$ cat src/rtl/inst_fetch_unit_pkg.sv
// Shared definitions for the instruction fetch unit: word size, reset PC
// default and the fetch FSM state encoding.
package inst_fetch_unit_pkg;

    localparam int                 WORD_W           = 16;
    localparam logic [WORD_W-1:0]  RESET_PC_DEFAULT = '0;

    typedef enum logic [1:0] {
        IDLE = 2'd0,
        REQ  = 2'd1,
        DROP = 2'd2
    } fetch_state_t;

endpackage

$ cat src/rtl/inst_fetch_unit_fetch_queue.sv
// Prefetch queue for the fetch unit: a small synchronous FIFO of
// {inst, pc} entries. The head entry drives the outputs directly.
// flush wins over push and pop on the same edge.
module inst_fetch_unit_fetch_queue #(
    parameter int QDEPTH = 2,
    parameter int WIDTH  = 32
) (
    input  logic                      clk,
    input  logic                      rst,
    input  logic                      push,
    input  logic                      pop,
    input  logic                      flush,
    input  logic [WIDTH-1:0]          wdata,
    output logic                      full,
    output logic                      empty,
    output logic [$clog2(QDEPTH):0]   count,
    output logic [WIDTH-1:0]          head
);

    localparam int AW = $clog2(QDEPTH);
    localparam int CW = AW + 1;

    logic [WIDTH-1:0] mem [QDEPTH];
    logic [AW-1:0]    rd_ptr;
    logic [AW-1:0]    wr_ptr;
    logic             do_push;
    logic             do_pop;

    assign do_push = push & ~flush;
    assign do_pop  = pop & ~flush & ~empty;

    // Pointer and occupancy bookkeeping; depth is a power of two so the
    // pointers wrap naturally.
    always_ff @(posedge clk or posedge rst) begin
        if (rst) begin
            rd_ptr <= '0;
            wr_ptr <= '0;
            count  <= '0;
        end else if (flush) begin
            rd_ptr <= '0;
            wr_ptr <= '0;
            count  <= '0;
        end else begin
            if (do_push) wr_ptr <= wr_ptr + AW'(1);
            if (do_pop)  rd_ptr <= rd_ptr + AW'(1);
            count <= count + CW'(do_push) - CW'(do_pop);
        end
    end

    // Entry storage; contents only matter while counted as occupied.
    always_ff @(posedge clk) begin
        if (do_push) mem[wr_ptr] <= wdata;
    end

    assign head  = mem[rd_ptr];
    assign full  = (count == CW'(QDEPTH));
    assign empty = (count == '0);

endmodule

$ cat src/rtl/inst_fetch_unit.sv
// Instruction fetch unit: owns the PC, issues one read at a time on the
// shared memory bus, buffers returned words in a prefetch queue and hands
// them to decode. A redirect flushes the queue and restarts at redirect_pc.
// Optional build macro FETCH_STATS_EN adds fetch_count / drop_count.
//
// Handshake: an instruction transfers on a cycle where inst_valid and
// inst_ready are both high; while inst_valid is high and inst_ready low,
// inst and inst_pc hold their value. On the memory side readM stays high
// from request until the cycle mem_ready is seen.
module inst_fetch_unit
    import inst_fetch_unit_pkg::*;
#(
    parameter int               WORD     = WORD_W,
    parameter int               QDEPTH   = 2,
    parameter logic [WORD-1:0]  RESET_PC = RESET_PC_DEFAULT
) (
    input  logic               clk,
    input  logic               reset,
    output logic               readM,
    output logic [WORD-1:0]    address,
    input  logic [WORD-1:0]    data,
    input  logic               mem_ready,
    input  logic               bus_busy,
    input  logic               redirect,
    input  logic [WORD-1:0]    redirect_pc,
    output logic [WORD-1:0]    inst,
    output logic [WORD-1:0]    inst_pc,
    output logic               inst_valid,
    input  logic               inst_ready,
    output fetch_state_t       fsm_state
`ifdef FETCH_STATS_EN
    ,
    output logic [WORD-1:0]    fetch_count,
    output logic [WORD-1:0]    drop_count
`endif
);

    localparam int CW = $clog2(QDEPTH) + 1;

    fetch_state_t       state;
    fetch_state_t       state_next;
    logic [WORD-1:0]    pc;
    logic               push;
    logic               pop;
    logic               q_full;
    logic               q_empty;
    logic [CW-1:0]      q_count;
    logic [2*WORD-1:0]  q_head;

    // Next-state logic. A new fetch only starts from IDLE, so at most one
    // read is outstanding; a redirect during a read waits it out in DROP.
    always_comb begin
        state_next = state;
        push       = 1'b0;
        case (state)
            IDLE: begin
                if (!redirect && !bus_busy && !q_full) state_next = REQ;
            end
            REQ: begin
                if (mem_ready) begin
                    state_next = IDLE;
                    push       = ~redirect;
                end else if (redirect) begin
                    state_next = DROP;
                end
            end
            DROP: begin
                if (mem_ready) state_next = IDLE;
            end
            default: state_next = IDLE;
        endcase
    end

    // State register.
    always_ff @(posedge clk or posedge reset) begin
        if (reset) state <= IDLE;
        else       state <= state_next;
    end

    // PC advances on each accepted word; redirect overrides. The bus
    // address is captured when a request is launched.
    always_ff @(posedge clk or posedge reset) begin
        if (reset) begin
            pc      <= RESET_PC;
            address <= '0;
        end else begin
            if (redirect)  pc <= redirect_pc;
            else if (push) pc <= pc + WORD'(1);
            if (state == IDLE && state_next == REQ) address <= pc;
        end
    end

    assign pop = inst_valid & inst_ready;

    inst_fetch_unit_fetch_queue #(
        .QDEPTH (QDEPTH),
        .WIDTH  (2*WORD)
    ) fetch_queue (
        .clk   (clk),
        .rst   (reset),
        .push  (push),
        .pop   (pop),
        .flush (redirect),
        .wdata ({data, pc}),
        .full  (q_full),
        .empty (q_empty),
        .count (q_count),
        .head  (q_head)
    );

    assign readM      = (state != IDLE);
    assign inst_valid = (q_count != '0);
    assign inst       = q_empty ? '0 : q_head[2*WORD-1:WORD];
    assign inst_pc    = q_empty ? '0 : q_head[WORD-1:0];
    assign fsm_state  = state;

    // A launch needs a free slot, so a push can never meet a full queue
    // without a simultaneous pop.
    assert property (@(posedge clk) disable iff (reset) !(push && q_full && !pop));

`ifdef FETCH_STATS_EN
    logic               discard;
    logic [WORD-1:0]    drop_inc;
    logic [WORD:0]      fetch_sum;
    logic [WORD:0]      drop_sum;

    assign discard   = mem_ready & ((state == DROP) | ((state == REQ) & redirect));
    assign drop_inc  = WORD'(discard) + (redirect ? WORD'(q_count) : '0);
    assign fetch_sum = {1'b0, fetch_count} + (WORD+1)'(push);
    assign drop_sum  = {1'b0, drop_count} + {1'b0, drop_inc};

    // Saturating statistics counters.
    always_ff @(posedge clk or posedge reset) begin
        if (reset) begin
            fetch_count <= '0;
            drop_count  <= '0;
        end else begin
            fetch_count <= fetch_sum[WORD] ? '1 : fetch_sum[WORD-1:0];
            drop_count  <= drop_sum[WORD]  ? '1 : drop_sum[WORD-1:0];
        end
    end
`else
    // Statistics counters are not built in this configuration.
`endif

endmodule

$ cat config.mk
export PLATFORM = asap7
export DESIGN_NAME = inst_fetch_unit
export DESIGN_NICKNAME = d
export VERILOG_FILES = /design/src/rtl/inst_fetch_unit_pkg.sv /design/src/rtl/inst_fetch_unit_fetch_queue.sv /design/src/rtl/inst_fetch_unit.sv
export SDC_FILE = /design/constraint.sdc
export NUM_CORES = 1
export LEC_CHECK = 0
export ABC_AREA = 1
export BUFFER_PORTS_ARGS = -buffer_cell BUFx2_ASAP7_75t_R
export CAP_MARGIN = 40
export CORE_MARGIN = 1
export CORE_UTILIZATION = 54
export CORNER = TC
export CTS_BUF_LIST = BUFx2_ASAP7_75t_R BUFx4_ASAP7_75t_R BUFx8_ASAP7_75t_R
export CTS_CLUSTER_SIZE = 30
export DETAILED_ROUTE_END_ITERATION = 10
export GPL_TIMING_DRIVEN = 0
export PLACE_DENSITY = 0.9
export SYNTH_ARGS = -nofsm -noshare
export SYNTH_HDL_FRONTEND = slang
export SYNTH_HIERARCHICAL = 1
export SYNTH_MINIMUM_KEEP_SIZE = 0
export SYNTH_SLANG_ARGS = --single-unit
export TNS_END_PERCENT = 1
$ cat constraint.sdc
# times in ps, capacitances in fF
create_clock -name clk -period 240 [get_ports clk]
set_input_delay 12 -clock clk [delete_from_list [all_inputs] [get_ports clk]]
set_output_delay 12 -clock clk [all_outputs]
set_load 1 [all_outputs]
$ cat asap7_excerpts/config.mk
# Some lines of asap7/config.mk
# The design's config.mk overrides what is set with ?=.
export DONT_USE_CELLS          = *x1p*_ASAP7* *xp*_ASAP7*
export DONT_USE_CELLS          += SDF* ICG*
export IO_PLACER_H             ?= M4
export IO_PLACER_V             ?= M5
export PLACE_DENSITY ?= 0.60
export MIN_ROUTING_LAYER       ?= M2
export MIN_CLK_ROUTING_LAYER   ?= M4
export MAX_ROUTING_LAYER       ?= M7
$ cat asap7_excerpts/tech.lef
# Some lines of asap7/lef/asap7_tech_1x_201209.lef
LAYER M2
  TYPE ROUTING ;
  DIRECTION HORIZONTAL ;
  WIDTH 0.018 ;
  PITCH 0.045 0.036 ;
END M2
LAYER M3
  TYPE ROUTING ;
  DIRECTION VERTICAL ;
  PITCH 0.036 ;
  WIDTH 0.018 ;
END M3
LAYER M4
  TYPE ROUTING ;
  DIRECTION HORIZONTAL ;
  PITCH 0.048 ;
  WIDTH 0.024 ;
END M4
LAYER M5
  TYPE ROUTING ;
  DIRECTION VERTICAL ;
  PITCH 0.048 ;
  WIDTH 0.024 ;
END M5
LAYER M6
  TYPE ROUTING ;
  DIRECTION HORIZONTAL ;
  PITCH 0.064 ;
  WIDTH 0.032 ;
END M6
LAYER M7
  TYPE ROUTING ;
  DIRECTION VERTICAL ;
  PITCH 0.064 ;
  WIDTH 0.032 ;
  TYPE ROUTING ;
  DIRECTION VERTICAL ;
END M7
# Some lines of asap7/lef/asap7sc7p5t_28_R_1x_220121a.lef
SITE asap7sc7p5t
  CLASS CORE ;
  SIZE 0.054 BY 0.270 ;
END asap7sc7p5t
$ cat asap7_excerpts/setRC.tcl
# Some lines of asap7/setRC.tcl
# Resistance in kohm and capacitance in fF, per um of wire. Final timing uses extracted values instead.
set_layer_rc -layer M2 -resistance 4.62311E-02 -capacitance 1.84542E-01
set_layer_rc -layer M3 -resistance 3.63251E-02 -capacitance 1.53955E-01
set_layer_rc -layer M4 -resistance 2.03083E-02 -capacitance 1.89434E-01
set_layer_rc -layer M5 -resistance 1.93005E-02 -capacitance 1.71593E-01
set_layer_rc -layer M6 -resistance 1.18619E-02 -capacitance 1.76146E-01
set_layer_rc -layer M7 -resistance 1.25311E-02 -capacitance 1.47030E-01
set_wire_rc -signal -resistance 3.23151E-02 -capacitance 1.73323E-01
set_wire_rc -clock -resistance 5.13971E-02 -capacitance 1.44549E-01
$ cat asap7_excerpts/cells.lib
/* Parts of the Liberty data used for synthesis and timing (excerpt, values as in the source). It
   holds, for a selection of cell families, the type with the most instances after synthesis of run
   1. It also covers part of the worst setup path after layout of run 1. Delay tables are given for
   some arcs of that path, cut to the rows and columns near its slews and loads. Further tables are
   examples, with their first few index points only. Units and nominal conditions, the same in each
   file, are given once. Other cells, attributes and tables are omitted. */
/* asap7/lib/NLDM/asap7sc7p5t_AO_RVT_TT_nldm_211120.lib.gz */
library (asap7sc7p5t_AO_RVT_TT_nldm_211120) {
  delay_model : table_lookup;
  capacitive_load_unit (1,ff);
  leakage_power_unit : "1pW";
  time_unit : "1ps";
  voltage_unit : "1V";
  input_threshold_pct_fall : 50;
  input_threshold_pct_rise : 50;
  nom_temperature : 25;
  nom_voltage : 0.7;
  output_threshold_pct_fall : 50;
  output_threshold_pct_rise : 50;
  slew_lower_threshold_pct_fall : 10;
  slew_lower_threshold_pct_rise : 10;
  slew_upper_threshold_pct_fall : 90;
  slew_upper_threshold_pct_rise : 90;
  operating_conditions (PVT_0P7V_25C) {
    process : 1;
    temperature : 25;
    voltage : 0.7;
  }
  lu_table_template (delay_template_7x7_x1) {
    variable_1 : input_net_transition;
    variable_2 : total_output_net_capacitance;
  }
  cell (AO21x1_ASAP7_75t_R) {
    area : 0.08748;
    leakage_power () {
      value : 121.333;
    }
    pin (Y) {
      direction : output;
      function : "(A1 * A2) + (B)";
    }
    pin (A1) {
      direction : input;
      capacitance : 0.556025;
      rise_capacitance : 0.556025;
      fall_capacitance : 0.547479;
    }
    pin (A2) {
      direction : input;
      capacitance : 0.57002;
      rise_capacitance : 0.57002;
      fall_capacitance : 0.56961;
    }
    pin (B) {
      direction : input;
      capacitance : 0.570737;
      rise_capacitance : 0.56451;
      fall_capacitance : 0.570737;
    }
  }
  cell (AOI21x1_ASAP7_75t_R) {
    area : 0.11664;
    pin (Y) {
      direction : output;
      function : "(!A1 * !B) + (!A2 * !B)";
      timing () {
        related_pin : "A2";
        timing_sense : negative_unate;
        timing_type : combinational;
        cell_fall (delay_template_7x7_x1) {
          index_1 ("20, 40");
          index_2 ("1.44, 2.88, 5.76");
          values ( \
            "13.3614, 17.7008, 25.9404", \
            "16.7794, 21.8327, 30.7354" \
          );
        }
      }
    }
    pin (A1) {
      direction : input;
      capacitance : 1.11252;
      rise_capacitance : 1.09883;
      fall_capacitance : 1.11252;
    }
    pin (A2) {
      direction : input;
      capacitance : 0.963289;
      rise_capacitance : 0.963289;
      fall_capacitance : 0.962465;
    }
    pin (B) {
      direction : input;
      capacitance : 1.13437;
      rise_capacitance : 1.13437;
      fall_capacitance : 1.1324;
    }
  }
}
/* asap7/lib/NLDM/asap7sc7p5t_INVBUF_RVT_TT_nldm_220122.lib.gz */
library (asap7sc7p5t_INVBUF_RVT_TT_nldm_211120) {
  lu_table_template (delay_template_7x7_x1) {
    variable_1 : input_net_transition;
    variable_2 : total_output_net_capacitance;
  }
  cell (INVx1_ASAP7_75t_R) {
    area : 0.04374;
    leakage_power () {
      value : 51.1588;
    }
    pin (Y) {
      direction : output;
      function : "!A";
    }
    pin (A) {
      direction : input;
      capacitance : 0.619928;
      rise_capacitance : 0.619928;
      fall_capacitance : 0.619647;
    }
  }
  cell (INVx3_ASAP7_75t_R) {
    area : 0.0729;
    pin (Y) {
      direction : output;
      function : "!A";
      timing () {
        related_pin : "A";
        timing_sense : negative_unate;
        timing_type : combinational;
        cell_fall (delay_template_7x7_x1) {
          index_1 ("5, 10, 20");
          index_2 ("2.88, 5.76");
          values ( \
            "6.60537, 9.76791", \
            "8.34563, 11.4836", \
            "10.9878, 14.9703" \
          );
        }
      }
    }
    pin (A) {
      direction : input;
      capacitance : 1.76686;
      rise_capacitance : 1.76574;
      fall_capacitance : 1.76686;
    }
  }
}
/* asap7/lib/NLDM/asap7sc7p5t_SEQ_RVT_TT_nldm_220123.lib */
library (asap7sc7p5t_SEQ_RVT_TT_nldm_220123) {
  lu_table_template (delay_template_7x7) {
    variable_1 : input_net_transition;
    variable_2 : total_output_net_capacitance;
  }
  power_lut_template (passive_power_template_7x1) {
    variable_1 : input_transition_time;
  }
  cell (DFFASRHQNx1_ASAP7_75t_R) {
    area : 0.37908;
    pin (QN) {
      direction : output;
      function : "IQN";
      timing () {
        related_pin : "CLK";
        timing_sense : non_unate;
        timing_type : rising_edge;
        cell_fall (delay_template_7x7) {
          index_1 ("20, 40");
          index_2 ("1.44, 2.88, 5.76");
          values ( \
            "63.2169, 72.3062, 85.7377", \
            "68.8819, 77.9739, 91.4094" \
          );
        }
      }
    }
    pin (CLK) {
      direction : input;
      capacitance : 0.462899;
      rise_capacitance : 0.462899;
      fall_capacitance : 0.461096;
    }
    pin (D) {
      direction : input;
      capacitance : 0.561679;
      rise_capacitance : 0.561679;
      fall_capacitance : 0.558755;
    }
    pin (RESETN) {
      direction : input;
      capacitance : 0.73979;
      rise_capacitance : 0.73979;
      fall_capacitance : 0.737324;
    }
    pin (SETN) {
      direction : input;
      capacitance : 1.07945;
      rise_capacitance : 1.07724;
      fall_capacitance : 1.07945;
    }
    ff (IQN,IQNN) {
      clear : "!SETN";
      clocked_on : "CLK";
      next_state : "!D";
      preset : "!RESETN";
    }
  }
  cell (DFFHQNx1_ASAP7_75t_R) {
    area : 0.2916;
    leakage_power () {
      value : 229.737;
    }
    pin (QN) {
      direction : output;
      function : "IQN";
    }
    pin (CLK) {
      direction : input;
      capacitance : 0.474736;
      rise_capacitance : 0.474467;
      fall_capacitance : 0.474736;
      internal_power () {
        when : "(!D * !QN)";
        fall_power (passive_power_template_7x1) {
          index_1 ("5, 10");
          values ( \
            "0.573837, 0.570405" \
          );
        }
      }
    }
    pin (D) {
      direction : input;
      capacitance : 0.558822;
      rise_capacitance : 0.558822;
      fall_capacitance : 0.555706;
    }
    ff (IQN,IQNN) {
      clocked_on : "CLK";
      next_state : "!D";
    }
  }
}
/* asap7/lib/NLDM/asap7sc7p5t_SIMPLE_RVT_TT_nldm_211120.lib.gz */
library (asap7sc7p5t_SIMPLE_RVT_TT_nldm_211120) {
  lu_table_template (delay_template_7x7_x1) {
    variable_1 : input_net_transition;
    variable_2 : total_output_net_capacitance;
  }
  cell (AND2x2_ASAP7_75t_R) {
    area : 0.08748;
    leakage_power () {
      value : 149.786;
    }
    pin (Y) {
      direction : output;
      function : "(A * B)";
    }
    pin (A) {
      direction : input;
      capacitance : 0.483326;
      rise_capacitance : 0.483326;
      fall_capacitance : 0.470103;
    }
    pin (B) {
      direction : input;
      capacitance : 0.526322;
      rise_capacitance : 0.526025;
      fall_capacitance : 0.526322;
    }
  }
  cell (NOR2x1_ASAP7_75t_R) {
    area : 0.08748;
    leakage_power () {
      value : 82.0628;
    }
    pin (Y) {
      direction : output;
      function : "(!A * !B)";
    }
    pin (A) {
      direction : input;
      capacitance : 1.00136;
      rise_capacitance : 0.963743;
      fall_capacitance : 1.00136;
    }
    pin (B) {
      direction : input;
      capacitance : 1.01718;
      rise_capacitance : 1.01718;
      fall_capacitance : 1.01471;
    }
  }
  cell (NOR3x1_ASAP7_75t_R) {
    area : 0.16038;
    pin (Y) {
      direction : output;
      function : "(!A * !B * !C)";
      timing () {
        related_pin : "C";
        timing_sense : negative_unate;
        timing_type : combinational;
        cell_rise (delay_template_7x7_x1) {
          index_1 ("5, 10");
          index_2 ("0.72, 1.44");
          values ( \
            "12.0321, 14.9202", \
            "13.4877, 16.3987" \
          );
        }
      }
    }
    pin (A) {
      direction : input;
      capacitance : 1.31584;
      rise_capacitance : 1.31584;
      fall_capacitance : 1.31276;
    }
    pin (B) {
      direction : input;
      capacitance : 1.27821;
      rise_capacitance : 1.22697;
      fall_capacitance : 1.27821;
    }
    pin (C) {
      direction : input;
      capacitance : 1.2352;
      rise_capacitance : 1.17855;
      fall_capacitance : 1.2352;
    }
  }
}
; ---- After elaboration in Yosys (flattened, before gate mapping)
; Memories as Yosys holds them, arrays and structs flattened.
; Cells that the tools add are included.
[classes]
n_addsub = 5
n_eq_ne = 4
muxes = 18
bitwise_logic = 6
reduce_logical = 13
[op_table]
columns = op, count
row1 = 2-to-1 mux 16 bit, 4
row2 = "adder 16 x 1 -> 16 bit, second input constant", 1
row3 = 2-to-1 mux 2 bit, 5
row4 = nonzero test 2 bit, 5
row5 = 2-to-1 mux 1 bit, 8
row6 = one-hot mux 2 bit (3 select lines), 1
row7 = bitwise AND 1 bit, 4
row8 = "equality test 2 x 1 -> 1 bit, second input constant", 2
row9 = "equality test 2 bit, second input constant", 2
row10 = logical NOT 2 bit, 2
row11 = logical AND 1 bit, 3
row12 = logical NOT 1 bit, 3
row13 = "adder 1 bit, second input constant", 2
row14 = adder 2 x 1 -> 2 bit, 1
row15 = NOT 1 bit, 2
row16 = subtractor 2 x 1 -> 2 bit, 1
[totals]
regBits = 38
mem_bits_rw = 64
input_bits = 38
output_inout_bits = 52
wordCells = 53
mem_count = 1
[mem_list]
columns = memory, words, width, read_ports, rd_ports_with_merged_regs, write_ports, line_no
row1 = fetch_queue.mem, 2, 32, 1, 0, 1, inst_fetch_unit_fetch_queue.sv:23  ; logic [WIDTH-1:0] mem [QDEPTH];

; ---- Depth between registers and ports, before layout
; Gate-level depths: netlist of run 1.
[depth]
ltp_word = 7
depth_mapped = 10
mapped_depth_nobuf = 10

; ---- Modules after synthesis
; The synthesis of run 1 kept the hierarchy.
[by_module_without_submodules]
columns = module, instances, cells_each, area_each_um2, seq_area_each_um2
row1 = inst_fetch_unit_fetch_queue, 1, 312, 44.192, 20.179
row2 = inst_fetch_unit, 1, 301, 35.561, 12.889

; ---- Least setup slack after synthesis of run 1
; Ideal clock, no wire load.
[synth_timing]
path_kind = register to register
from = register state[1], in the netlist fsm_state[1]
to = register fetch_queue.count[1]
setup_ps = 20.4
arrival_ps = 261.1
required_ps = 219.6
slack_ps = -41.5
path_stages_with_launch = 10
path_buffers = 0
period_less_slack_ps = 281.5
cell_sequence = DFFASRHQNx1 > INVx4 > NOR2x2 > NAND2x2 > NOR2x2 > INVx1 > NAND3x1 > XOR2x2 > AND2x2 > NOR2x2
[synth_via]
elab_chain_len = 6
[synth_rtl]
columns = item, line_no
row1 = from (decl), inst_fetch_unit.sv:40  ; fetch_state_t state;
row2 = from (signal assigned), inst_fetch_unit.sv:77  ; else state <= state_next;
row3 = equality test 2 x 1 -> 1 bit, inst_fetch_unit.sv:55  ; case (state)
row4 = 2-to-1 mux 1 bit, inst_fetch_unit.sv:55
row5 = via push, inst_fetch_unit.sv:43  ; logic push;
row6 = bitwise AND 1 bit, inst_fetch_unit_fetch_queue.sv:29  ; assign do_push = push & ~flush;
row7 = adder 2 x 1 -> 2 bit, inst_fetch_unit_fetch_queue.sv:46  ; count <= count + CW'(do_push) - CW'(do_pop);
row8 = subtractor 2 x 1 -> 2 bit, inst_fetch_unit_fetch_queue.sv:46
row9 = 2-to-1 mux 2 bit, inst_fetch_unit_fetch_queue.sv:39  ; end else if (flush) begin
row10 = to (signal assigned), inst_fetch_unit_fetch_queue.sv:46
row11 = to (decl), inst_fetch_unit_fetch_queue.sv:16  ; output logic [$clog2(QDEPTH):0] count,
; The timed path passes the listed nets, and every way through them passes these cells.
; A chain may end at the register's enable or synchronous reset.

; ---- Worst setup path after layout of run 1
[layout_timing]
from = register fetch_queue.count[0]
to = register fetch_queue.count[0]
[layout_via]
elab_chain_len = 6
elab_cells_between_ends = 9
cone_classes = 2 x add/sub / 1 x mux / 4 x bitwise / 2 x reduce/logical
[layout_rtl]
columns = item, line_no
row1 = nonzero test 2 bit, inst_fetch_unit.sv:112  ; assign inst_valid = (q_count != '0);
row2 = bitwise AND 1 bit, inst_fetch_unit.sv:93  ; assign pop = inst_valid & inst_ready;
row3 = via pop, inst_fetch_unit.sv:44  ; logic pop;
row4 = bitwise AND 1 bit (2 in a row), inst_fetch_unit_fetch_queue.sv:30  ; assign do_pop = pop & ~flush & ~empty;
row5 = subtractor 2 x 1 -> 2 bit, inst_fetch_unit_fetch_queue.sv:46
row6 = 2-to-1 mux 2 bit, inst_fetch_unit_fetch_queue.sv:39
; The timed path passes the listed nets, and every way through them passes these cells.

; ---- Use of the excerpt's cells after synthesis of run 1
[synth_cell_usage]
columns = lib_cell, count, total_area_um2
row1 = NOR2x1, 138, 12.072
row2 = INVx1, 74, 3.237
row3 = DFFHQNx1, 64, 18.662
row4 = AO21x1, 58, 5.074
row5 = AND2x2, 49, 4.287
row6 = DFFASRHQNx1, 38, 14.405
row7 = AOI21x1, 37, 4.316
row8 = NOR3x1, 2, 0.321
row9 = other types (27), 153, 17.379
row10 = all cells, 613, 79.753

; ---- Cell delays on the worst setup path of the routed design of run 1
; Loads are pin plus wire capacitance. Wire resistance can move a delay away from a plain table lookup.
[layout_path_start]
path_kind = register to register
launch_clock_arrival_ps = 66.5
[layout_path_arcs]
columns = lib_cell, pins, edges, input_wire_delay_ps, input_transition_ps, fanout, load_cap_fF, arc_delay_ps, out_arrival_ps
row1 = DFFASRHQNx1, CLK -> QN, rise -> fall, 0.0, 28.1, 2, 1.92, 68.5, 135.0
row2 = BUFx3, A -> Y, fall -> fall, 0.2, 31.9, 3, 3.23, 28.4, 163.6
row3 = INVx2, A -> Y, fall -> rise, 0.3, 12.8, 2, 1.81, 9.8, 173.7
row4 = OR2x2, A -> Y, rise -> rise, 0.1, 11.4, 2, 1.68, 21.5, 195.3
row5 = AND2x4, B -> Y, rise -> rise, 0.1, 12.1, 1, 2.00, 19.7, 215.1
row6 = INVx3, A -> Y, rise -> fall, 0.2, 9.6, 2, 3.01, 8.3, 223.6
row7 = NOR2x2, A -> Y, fall -> rise, 0.3, 9.4, 3, 4.83, 17.4, 241.3
row8 = INVx2, A -> Y, rise -> fall, 0.3, 26.1, 1, 1.83, 11.4, 252.9
row9 = OAI21x1, A1 -> Y, fall -> rise, 0.4, 12.9, 2, 2.12, 18.3, 271.6
row10 = AOI21x1, A2 -> Y, rise -> fall, 0.3, 26.7, 3, 3.12, 19.7, 291.6
row11 = BUFx3, A -> Y, fall -> fall, 0.2, 27.8, 1, 1.45, 24.4, 316.2
row12 = NOR3x1, C -> Y, fall -> rise, 0.1, 8.6, 1, 1.01, 14.2, 330.6
[layout_capture]
arrival_ps = 330.7
required_ps = 292.0
slack_ps = -38.7

==> results of run 1 <==
metrics by stage:
step	hold slack (ps)	cell area (µm²)	total power [W]
CTS	0.0626	105	0.00158
detailed placement	21.6	90.7	0.00128
floorplan	-0.545	81.3	0.00120
finish	5.20	105	0.00159
global route	2.99	105	0.00164
global placement	20.8	90.3	0.00127
registers in the layout, summed over array words and instances, names as in the netlist:
name / flops
address: 16
fetch_queue/count: 2
fetch_queue/mem: 64
fetch_queue/rd_ptr: 1
fetch_queue/wr_ptr: 1
fsm_state: 2
pc: 16
power by group:
group          internal (W)  switching [W]  total (W)
Sequential         0.000654      0.0000982   0.000752
Combinational      0.000325       0.000256   0.000582
Clock             0.0000899       0.000167   0.000257
Total               0.00107       0.000522    0.00159
per-layer routing:
metal / share of wire, % / vias to the layer above / track usage [%]
M1: - / 2379 / -
M2: 34 / 3235 / 22.5
M3: 53 / 370 / 23.7
M4: 10 / 62 / 2.62
M5: 3.1 / 0 / 3.47
M6: 0 / 0 / 0
M7: 0 / - / 0
worst reg2reg max path: stages (launching register included):
cell and delay [ps]:
DFFASRHQNx1 68, BUFx3 29, INVx2 10, OR2x2 22, AND2x4 20, INVx3 8, NOR2x2 18, INVx2 12
OAI21x1 19, AOI21x1 20, BUFx3 25, NOR3x1 14
cells by family after synthesis:
kind of cell | after synthesis | synth area share (%)
buffers and inverters | 119 | 10.5
DFF | 102 | 41.5
other | 2 | 0.110
AOI/OAI and AO/OA | 159 | 21.0
and+or+nand+nor | 227 | 26.1
xor gates and xnor gates | 4 | 0.804
cell type report:
cell class,count,share of cell area [%]
multi-input cells,390,37.5
flip-flops and latches,102,31.5
repair buffers,209,15.7
plain buffers,34,6.06
inverters,85,3.91
well taps,88,2.44
tie cells,38,1.58
clock buffers,10,1.04
clock inverters,4,0.305
worst paths after layout:
check / startpoint / endpoint / slack, ps
max: fetch_queue/count[0] / fetch_queue/count[0] / -39
min in group clk: redirect_pc[11] / pc[11] / 9
max reg2reg: fetch_queue/count[0] / fetch_queue/count[0] / -39
min reg2reg: fetch_queue/mem[0][24] / fetch_queue/mem[0][24] / 69
max in group asynchronous: reset / address[9] / 165
min: reset / address[1] / 5
cells in the mapped netlist:
cell,number
INVx4,1
AND2x2,49
OR2x2,1
NOR3x2,1
XOR2x2,3
AO21x2,28
BUFx6f,3
NOR2x2,4
AOI21x1,37
NAND2x2,1
INVx5,2
OAI21x1,18
INVx2,8
OR3x1,3
AO21x1,58
AOI22x1,13
AO32x1,1
OA21x2,3
DFFASRHQNx1,38
NOR3x1,2
NAND2x1,21
NOR2x1,138
BUFx4f,1
AND3x1,3
INVx1,74
AND3x2,1
XNOR2x2,1
AND3x4,1
BUFx2,12
NAND3x1,2
BUFx12f,8
OA211x2,1
TIEHIx1,2
DFFHQNx1,64
BUFx3,10
repair_timing:
action                                  4_1_cts  5_1_grt
pin swaps                                    12        4
hold buffers                                101        1
hold endpoints to repair                     92        1
gates resized for setup                     119        3
gates cloned                                  6        0
endpoints found under the setup margin      129      130
setup buffers                                11        0
==> results.ini, run 1 <==
[hold_path]
min_path_type = primary input to async pin

[placement]
gp_congestion = 0.549
dp_hpwl_mm = 1.17
place_ws_ps = -62.7
io_buffers = 88
dp.cells = 827

[detailed_routing]
wl_per_cell_um = 1.78
first_pass_iters = 6
m4_length_um = 170
via_per_inst = 6.30
wl_m2_um = 573
ant_nets = 0
vias = 6046
drt-initial-drc-count = 138
drc_errors = 0
wl_mm = 1.71
m3_length_um = 910

[timing]
fin_ws_ps = -38.7
worst_pin_slew_ps = 72.9
post-route-period-util_pct = 116
finClkSkew_ps = 4.32
max_freq_ghz = 3.59
finalSetupTns_ps = -3303
rsz0062_at_grt = yes
period_minus_slack_ps = 279
setup_viol = 128
slew_headroom_pct = 77.2
maxSlewViolCount = 0
final-hold-violation-count = 0

[critical_path]
rr_worst_depth = 11
cpMaxStageDelayCell = DFFASRHQNx1
crit_type = register to register
end_kind = register
critPathMaxStageDelay_ps = 68
cp_num_cells = 11
cp_cell_sequence = BUFx3 > INVx2 > OR2x2 > AND2x4 > INVx3 > NOR2x2 > INVx2 > OAI21x1 > AOI21x1 > BUFx3 > NOR3x1
worst_setup_path_start_kind = register
crit_buf_inv = 5
required_ps = 292
worst_path_dominant_cell_family = buffers and inverters
path_max_fanout = 3
cp.arrival_ps = 331

[yosys]
ys_warn_count = 33
ys_seq_area_share_pct = 41.5
yosysUniqueCellTypes = 35
synthesis.area_um2 = 79.8
yosysTopAreaCell = DFFHQNx1
synth.top_cell.area_share_pct = 23.4
ys_ff_latch = 102
syn_avg_cell_area_um2 = 0.130
synth_area_leaders = DFFHQNx1 (23%), DFFASRHQNx1 (18%), NOR2x1 (15%)
syn_inst = 613

[floorplan]
rows = 44
die-area_um2 = 200
die_y_um = 14.2
die_w_um = 14.2
initial_core_util_pct = 55.5
pin_count = 90
core_area_um2 = 144

[grt]
overflow = 0
grt_pass1_wl_mm = 2.74
grt_pass1_vias = 5782
track_usage_pct = 10.8
grt_max_degree = 16

[final_layout]
area_growth_pct = 31.8
multi_input_area_um2 = 39.4
final_common_cell = BUFx2
final_cell_mix = BUFx2 (166), NOR2x1 (135), INVx1 (69)
stdcell_count = 960
fin_nets = 907
antenna_cells = 0
layout-drive-gt1-share_pct = 42.7
seq_area_um2 = 33.1
fill_cells = 578
fin_util_pct = 73.1

[cts]
clk_latency_ps = 67
cts_made_buffers = 9
clock_tree.buffer_depth = 2
htreeDepth = 3
cts_tree = done
clockRootBuffer = BUFx4
clkSlewWorstSetupHoldPaths_ps = 28
cts_sinks = 102

[power_and_ir_drop]
p_leak_nw = 97.2
ir_worst_vdd_mv = 4.41
power.density_nw_per_um2 = 15100

[run_status]
outcome = finished with violations
violations = setup timing

[job]
drv_cap = 0

Note: power is estimated with default switching activity, not from simulation.
==> run 2: changes to the inputs <==
--- a/config.mk
+++ b/config.mk
@@ -16,6 +16,7 @@
 export DETAILED_ROUTE_END_ITERATION = 10
 export GPL_TIMING_DRIVEN = 0
 export PLACE_DENSITY = 0.9
+export SKIP_CTS_REPAIR_TIMING = 1
 export SYNTH_ARGS = -nofsm -noshare
 export SYNTH_HDL_FRONTEND = slang
 export SYNTH_HIERARCHICAL = 1
==> results.ini, run 2 (synthesized netlist as in run 1, its figures left out) <==
[detailed_routing]
first_pass_iters = 4  ; was 6
wl_m2_um = 546  ; was 573 µm
m4_length_um = 184  ; was 170 µm
wl_mm = 1.62  ; was 1.71 mm
via_per_inst = 6.16  ; was 6.30
m3_length_um = 831  ; was 910 µm
wl_per_cell_um = 1.70  ; was 1.78 µm
ant_nets = 0  ; unchanged
drt-initial-drc-count = 85  ; was 138
drc_errors = 0  ; unchanged
vias = 5889  ; was 6046

[job]
drv_cap = 0  ; unchanged

[timing]
slew_headroom_pct = 77.2  ; about the same
final-hold-violation-count = 0  ; unchanged
period_minus_slack_ps = 292  ; was 279 ps
setup_viol = 123  ; was 128
worst_pin_slew_ps = 72.9  ; about the same
max_freq_ghz = 3.42  ; was 3.59 GHz
maxSlewViolCount = 0  ; unchanged
fin_ws_ps = -52.2  ; was -38.7 ps
finClkSkew_ps = 4.97  ; was 4.32 ps
rsz0062_at_grt = yes  ; unchanged
post-route-period-util_pct = 122  ; was 116%

[final_layout]
fill_cells = 635  ; was 578
multi_input_area_um2 = 38.6  ; was 39.4 µm²
final_cell_mix = BUFx2 (178), NOR2x1 (136), INVx1 (70)  ; was BUFx2 (166), NOR2x1 (135), INVx1 (69)
fin_nets = 903  ; was 907
final_common_cell = BUFx2  ; unchanged
area_growth_pct = 28.4  ; was 31.8%
layout-drive-gt1-share_pct = 42.2  ; was 42.7%
top_regs = fetch_queue/mem x64, address x16, pc x16  ; unchanged
antenna_cells = 0  ; unchanged
top_register = fetch_queue/mem  ; unchanged
seq_area_um2 = 33.1  ; unchanged
largest_reg_flops = 64  ; unchanged
finish.instance_area_um2 = 102  ; was 105 µm²

[floorplan]
die_w_um = 14.2  ; unchanged
die_y_um = 14.2  ; unchanged
core_area_um2 = 144  ; unchanged
initial_core_util_pct = 55.5  ; unchanged
rows = 44  ; unchanged
pin_count = 90  ; unchanged
die-area_um2 = 200  ; unchanged

[power_and_ir_drop]
finalPower_w = 0.00156  ; was 0.00159 W
power.density_nw_per_um2 = 15200  ; was 15100 nW/µm²
p_clk_share_pct = 16.4  ; was 16.1%
p_switching_w = 0.000510  ; was 0.000522 W
ir_worst_vdd_mv = 4.64  ; was 4.41 mV
p_comb_share_pct = 35.8  ; was 36.6%
p_leak_nw = 89.8  ; was 97.2 nW
internal-power_w = 0.00105  ; was 0.00107 W
seq_power_share_pct = 47.8  ; was 47.3%
netSwitchingFraction_pct = 32.6  ; was 32.8%

[grt]
grt_max_degree = 16  ; unchanged
grt_pass1_vias = 5168  ; was 5782
overflow = 0  ; unchanged
grt_pass1_wl_mm = 2.43  ; was 2.74 mm
track_usage_pct = 9.55  ; was 10.8%

[placement]
post_dp_cell_area_um2 = 90.7  ; unchanged
place_ws_ps = -62.7  ; unchanged
io_buffers = 88  ; unchanged
dp_hpwl_mm = 1.17  ; unchanged
gp_congestion = 0.549  ; unchanged

[critical_path]
worst_setup_path_start_kind = register  ; unchanged
path_max_fanout = 3  ; unchanged
cp.arrival_ps = 346  ; was 331 ps
reg2reg_to = fetch_queue/count[1]  ; was fetch_queue/count[0]
ff2ff_setup_slack_ps = -52  ; was -39 ps
end_kind = register  ; unchanged
required_ps = 294  ; was 292 ps
rr_worst_depth = 11  ; unchanged
crit_type = register to register  ; unchanged
r2r-start = fetch_queue/count[0]  ; unchanged

[run_status]
violations = setup timing  ; unchanged
outcome = finished with violations  ; unchanged

[cts]
cts_made_buffers = 9  ; unchanged
htreeDepth = 3  ; unchanged
cts_tree = done  ; unchanged
clk_latency_ps = 67  ; about the same
clkSlewWorstSetupHoldPaths_ps = 30  ; was 28 ps
clock_tree.buffer_depth = 2  ; unchanged
clockRootBuffer = BUFx4  ; unchanged
cts_sinks = 102  ; unchanged

[hold_path]
min_path_type = primary input to async pin  ; unchanged

run 2: changes by cell type in the layout (fill, tap and decap cells not counted), sizes merged:
cell  change
BUF       -4
run 2: worst max-delay path by stage:
stage                          from                endpoint  slack, ps  cells past startpoint
6_report       fetch_queue/count[0]    fetch_queue/count[1]        -52                     11
5_1_grt          fetch_queue/rd_ptr                 inst[3]        -64                      7
4_1_cts          fetch_queue/rd_ptr              inst_pc[1]        -97                      6
3_5_place_dp           fsm_state[1]  fetch_queue/mem[0][28]        -63                      9
3_3_place_gp           fsm_state[1]  fetch_queue/mem[0][26]        -56                      9
2_1_floorplan          fsm_state[1]   fetch_queue/mem[0][2]        -36                      9
run 2: routing by layer:
layer	share of wire, %	GRT usage (%)	vias up
M1	-	-	2372
M2	34	20.3	3098
M3	51	19.4	358
M4	11	3.00	61
M5	3.6	3.93	0
M6	0	0	0
M7	0	0	-
run 2: power by group through the flow:
stage	Combinational, W	Sequential (W)	Clock [W]
after floorplan	0.000441	0.000754	0
after global placement	0.000509	0.000761	0
after detailed placement	0.000518	0.000765	0
after CTS	0.000521	0.000746	0.000256
after global routing	0.000589	0.000754	0.000271
final	0.000559	0.000746	0.000255
run 2: metrics by stage:
stage	util [%]	cells	hold slack, ps	setup TNS (ps)
after floorplan	-	649	-0.545	-2117
after global placement	62.9	825	20.8	-4046
after detailed placement	63.1	827	21.6	-4510
after CTS	64.1	841	-55.9	-7174
after global routing	71.3	956	1.86	-5091
final	71.3	956	3.75	-3990
run 2: layout make-up:
| class | instances | area share, % |
|---|---|---|
| buffer | 34 | 5.37 |
| clock buffer | 10 | 1.07 |
| clock inverter | 4 | 0.313 |
| inverter | 85 | 3.96 |
| multi-input combinational | 390 | 37.7 |
| sequential | 102 | 32.3 |
| tap | 88 | 2.51 |
| tie | 38 | 1.62 |
| timing repair buffer | 205 | 15.2 |
run 2: critical path, stage by stage, from the launching register on:
cell and delay [ps]:
DFFASRHQNx1 74, BUFx3 29, INVx2 9, OR2x2 20
AND2x2 21, INVx2 9, NOR2x1 18, INVx1 16
OAI21x1 20, AOI21x1 20, AND2x2 31, NOR2x2 10
==> run 3: changes to the inputs <==
--- a/config.mk
+++ b/config.mk
@@ -5,17 +5,16 @@
 export SDC_FILE = /design/constraint.sdc
 export NUM_CORES = 1
 export LEC_CHECK = 0
-export ABC_AREA = 1
 export BUFFER_PORTS_ARGS = -buffer_cell BUFx2_ASAP7_75t_R
 export CAP_MARGIN = 40
 export CORE_MARGIN = 1
-export CORE_UTILIZATION = 54
+export CORE_UTILIZATION = 53
 export CORNER = TC
 export CTS_BUF_LIST = BUFx2_ASAP7_75t_R BUFx4_ASAP7_75t_R BUFx8_ASAP7_75t_R
 export CTS_CLUSTER_SIZE = 30
 export DETAILED_ROUTE_END_ITERATION = 10
 export GPL_TIMING_DRIVEN = 0
-export PLACE_DENSITY = 0.9
+export PLACE_DENSITY = 0.89
 export SKIP_CTS_REPAIR_TIMING = 1
 export SYNTH_ARGS = -nofsm -noshare
 export SYNTH_HDL_FRONTEND = slang
==> results.ini, run 3 <==
[run_status]
outcome = finished with violations  ; unchanged
violations = setup timing  ; unchanged

[yosys]
ys_ff_latch = 102  ; unchanged
ys_warn_count = 33  ; unchanged
synthMostInstantiatedCell = OA21x2  ; was NOR2x1
yosysUniqueCellTypes = 36  ; was 35
yosysTopAreaCell = DFFHQNx1  ; unchanged
ys_seq_area_share_pct = 44.0  ; was 41.5%
synth.top_cell.area_share_pct = 24.8  ; was 23.4%
synth_ff_type = DFFHQNx1  ; unchanged
synth_area_leaders = DFFHQNx1 (25%), DFFASRHQNx1 (19%), OA21x2 (11%)  ; was DFFHQNx1 (23%), DFFASRHQNx1 (18%), NOR2x1 (15%)
synth_common_cells = OA21x2 (80), INVx1 (79), NAND2x1 (67)  ; was NOR2x1 (138), INVx1 (74), DFFHQNx1 (64)
async_reset_ff_share_pct = 37.3  ; unchanged
synthesis.area_um2 = 75.2  ; was 79.8 µm²
syn_inst = 580  ; was 613
syn_avg_cell_area_um2 = 0.130  ; about the same

[timing]
worst_pin_slew_ps = 74.5  ; was 72.9 ps
finClkSkew_ps = 5.05  ; was 4.97 ps
post-route-period-util_pct = 135  ; was 122%
finalSetupTns_ps = -6851  ; was -3990 ps
period_minus_slack_ps = 324  ; was 292 ps
final-hold-violation-count = 0  ; unchanged
max_freq_ghz = 3.09  ; was 3.42 GHz
fin_ws_ps = -84.1  ; was -52.2 ps
setup_viol = 128  ; was 123
rsz0062_at_grt = yes  ; unchanged
slew_headroom_pct = 76.7  ; was 77.2%
maxSlewViolCount = 0  ; unchanged

[final_layout]
top_register = fetch_queue/mem  ; unchanged
largest_reg_flops = 64  ; unchanged
antenna_cells = 0  ; unchanged
final_cell_mix = BUFx2 (186), OA21x2 (80), INVx1 (76)  ; was BUFx2 (178), NOR2x1 (136), INVx1 (70)
top_regs = fetch_queue/mem x64, address x16, pc x16  ; unchanged
area_growth_pct = 28.4  ; about the same
layout-drive-gt1-share_pct = 47.6  ; was 42.2%
fin_nets = 860  ; was 903
final_common_cell = BUFx2  ; unchanged

[grt]
track_usage_pct = 9.74  ; was 9.55%
grt_max_degree = 17  ; was 16
overflow = 0  ; unchanged
grt_pass1_vias = 5068  ; was 5168
grt_pass1_wl_mm = 2.44  ; was 2.43 mm

[detailed_routing]
first_pass_iters = 4  ; unchanged
wl_mm = 1.67  ; was 1.62 mm
wl_per_cell_um = 1.82  ; was 1.70 µm
vias = 5970  ; was 5889
drc_errors = 0  ; unchanged
via_per_inst = 6.54  ; was 6.16
ant_nets = 0  ; unchanged
drt-initial-drc-count = 124  ; was 85

[cts]
clockRootBuffer = BUFx4  ; unchanged
clock_tree.buffer_depth = 2  ; unchanged
clkSlewWorstSetupHoldPaths_ps = 30  ; about the same
cts_tree = done  ; unchanged
cts_made_buffers = 9  ; unchanged
cts_sinks = 102  ; unchanged
clk_latency_ps = 68  ; was 67 ps
htreeDepth = 3  ; unchanged

[critical_path]
cp.arrival_ps = 380  ; was 346 ps
cp_cell_sequence = INVx2 > OR4x1 > INVx2 > BUFx6f > INVx3 > OR3x1 > BUFx6f > BUFx12f > NAND2x1 > OA21x2  ; was BUFx3 > INVx2 > OR2x2 > AND2x2 > INVx2 > NOR2x1 > INVx1 > OAI21x1 > AOI21x1 > AND2x2 > NOR2x2
worst_setup_path_start_kind = register  ; unchanged
path_max_fanout = 10  ; was 3
end_kind = register  ; unchanged
cpMaxStageDelayCell = DFFASRHQNx1  ; unchanged
critPathMaxStageDelay_ps = 73  ; was 74 ps
required_ps = 295  ; was 294 ps
crit_type = register to register  ; unchanged

[power_and_ir_drop]
p_comb_share_pct = 32.4  ; was 35.8%
p_switching_w = 0.000446  ; was 0.000510 W
power.density_nw_per_um2 = 15500  ; was 15200 nW/µm²
internal-power_w = 0.00105  ; about the same
ir_worst_vdd_mv = 6.08  ; was 4.64 mV
finalPower_w = 0.00150  ; was 0.00156 W
netSwitchingFraction_pct = 29.8  ; was 32.6%
p_clk_share_pct = 19.3  ; was 16.4%
seq_power_share_pct = 48.3  ; was 47.8%
p_leak_nw = 84.5  ; was 89.8 nW

[hold_path]
min_path_type = primary input to register  ; was primary input to async pin

[floorplan]
die_y_um = 13.9  ; was 14.2 µm
initial_core_util_pct = 54.5  ; was 55.5%
rows = 43  ; was 44
core_area_um2 = 138  ; was 144 µm²
pin_count = 90  ; unchanged
die_w_um = 13.9  ; was 14.2 µm
die-area_um2 = 193  ; was 200 µm²

[job]
drv_cap = 0  ; unchanged

[placement]
gp_congestion = 0.531  ; was 0.549
io_buffers = 89  ; was 88
dp_hpwl_mm = 1.15  ; was 1.17 mm

run 3: routing by layer:
| layer | wire (µm) | track usage, % |
|---|---|---|
| M4 | 230 | 4.16 |
| M3 | 844 | 19.3 |
| M2 | 560 | 22.3 |
| M6 | 0 | 0 |
| M7 | 0 | 0 |
| M5 | 30 | 1.97 |
run 3: kinds of logic after synthesis:
logic type	after synthesis	share of synthesized area, %
buffers and inverters	115	9.54
AO/OA/AOI/OAI	150	20.4
AND/OR/NAND/NOR	205	24.7
XOR/XNOR	6	1.28
other	2	0.116
flip-flops	102	44.0
run 3: worst paths after layout:
check                                            start  cells after the start  slack, ps                endpoint
worst max register to register            fsm_state[1]                     10        -84   fetch_queue/mem[1][9]
worst max-delay path                      fsm_state[1]                     10        -84   fetch_queue/mem[1][9]
min in group asynchronous                        reset                      6         14                  pc[11]
max in group asynchronous                        reset                      7        163                   pc[5]
worst min-delay path                   redirect_pc[10]                      4          5                  pc[10]
worst min register to register  fetch_queue/mem[1][14]                      2         64  fetch_queue/mem[1][14]
run 3: per-stage QoR:
stage                     std cells  hold WS, ps  setup WS (ps)  utilization, %  instance area (µm²)
after detailed placement        793         21.0           -117            62.5                 86.2
final                           913         4.73          -84.1            70.0                 96.5
after CTS                       809        -56.6           -119            63.8                 88.0
after global placement          791         20.4           -113            62.2                 85.8
after floorplan                 616       -0.545          -88.9               -                 76.8
after global routing            913         1.02          -92.0            70.0                 96.5
run 3: final cells by class:
class / instances / area (µm²)
fillers: 609 / 41.4
multi-input cells: 361 / 35.1
flip-flops and latches: 102 / 33.1
repair buffers: 195 / 14.7
plain buffers: 33 / 4.02
inverters: 82 / 3.72
well taps: 86 / 2.51
tie cells: 38 / 1.66
clock buffers: 12 / 1.44
clock inverters: 4 / 0.350
run 3: critical path, delay by kind of cell, from the launching register on:
kind / cells / cell delay, ps
compound gates: 1 / 23
buf+inv: 6 / 120
flops: 1 / 73
simple gates: 3 / 88
run 3: power by group through the flow:
stage / Clock (W) / Sequential, W / Combinational (W)
final: 0.000289 / 0.000723 / 0.000485
after global routing: 0.000303 / 0.000729 / 0.000508
after CTS: 0.000289 / 0.000722 / 0.000448
after detailed placement: 0 / 0.000741 / 0.000446
after global placement: 0 / 0.000738 / 0.000437
after floorplan: 0 / 0.000733 / 0.000364
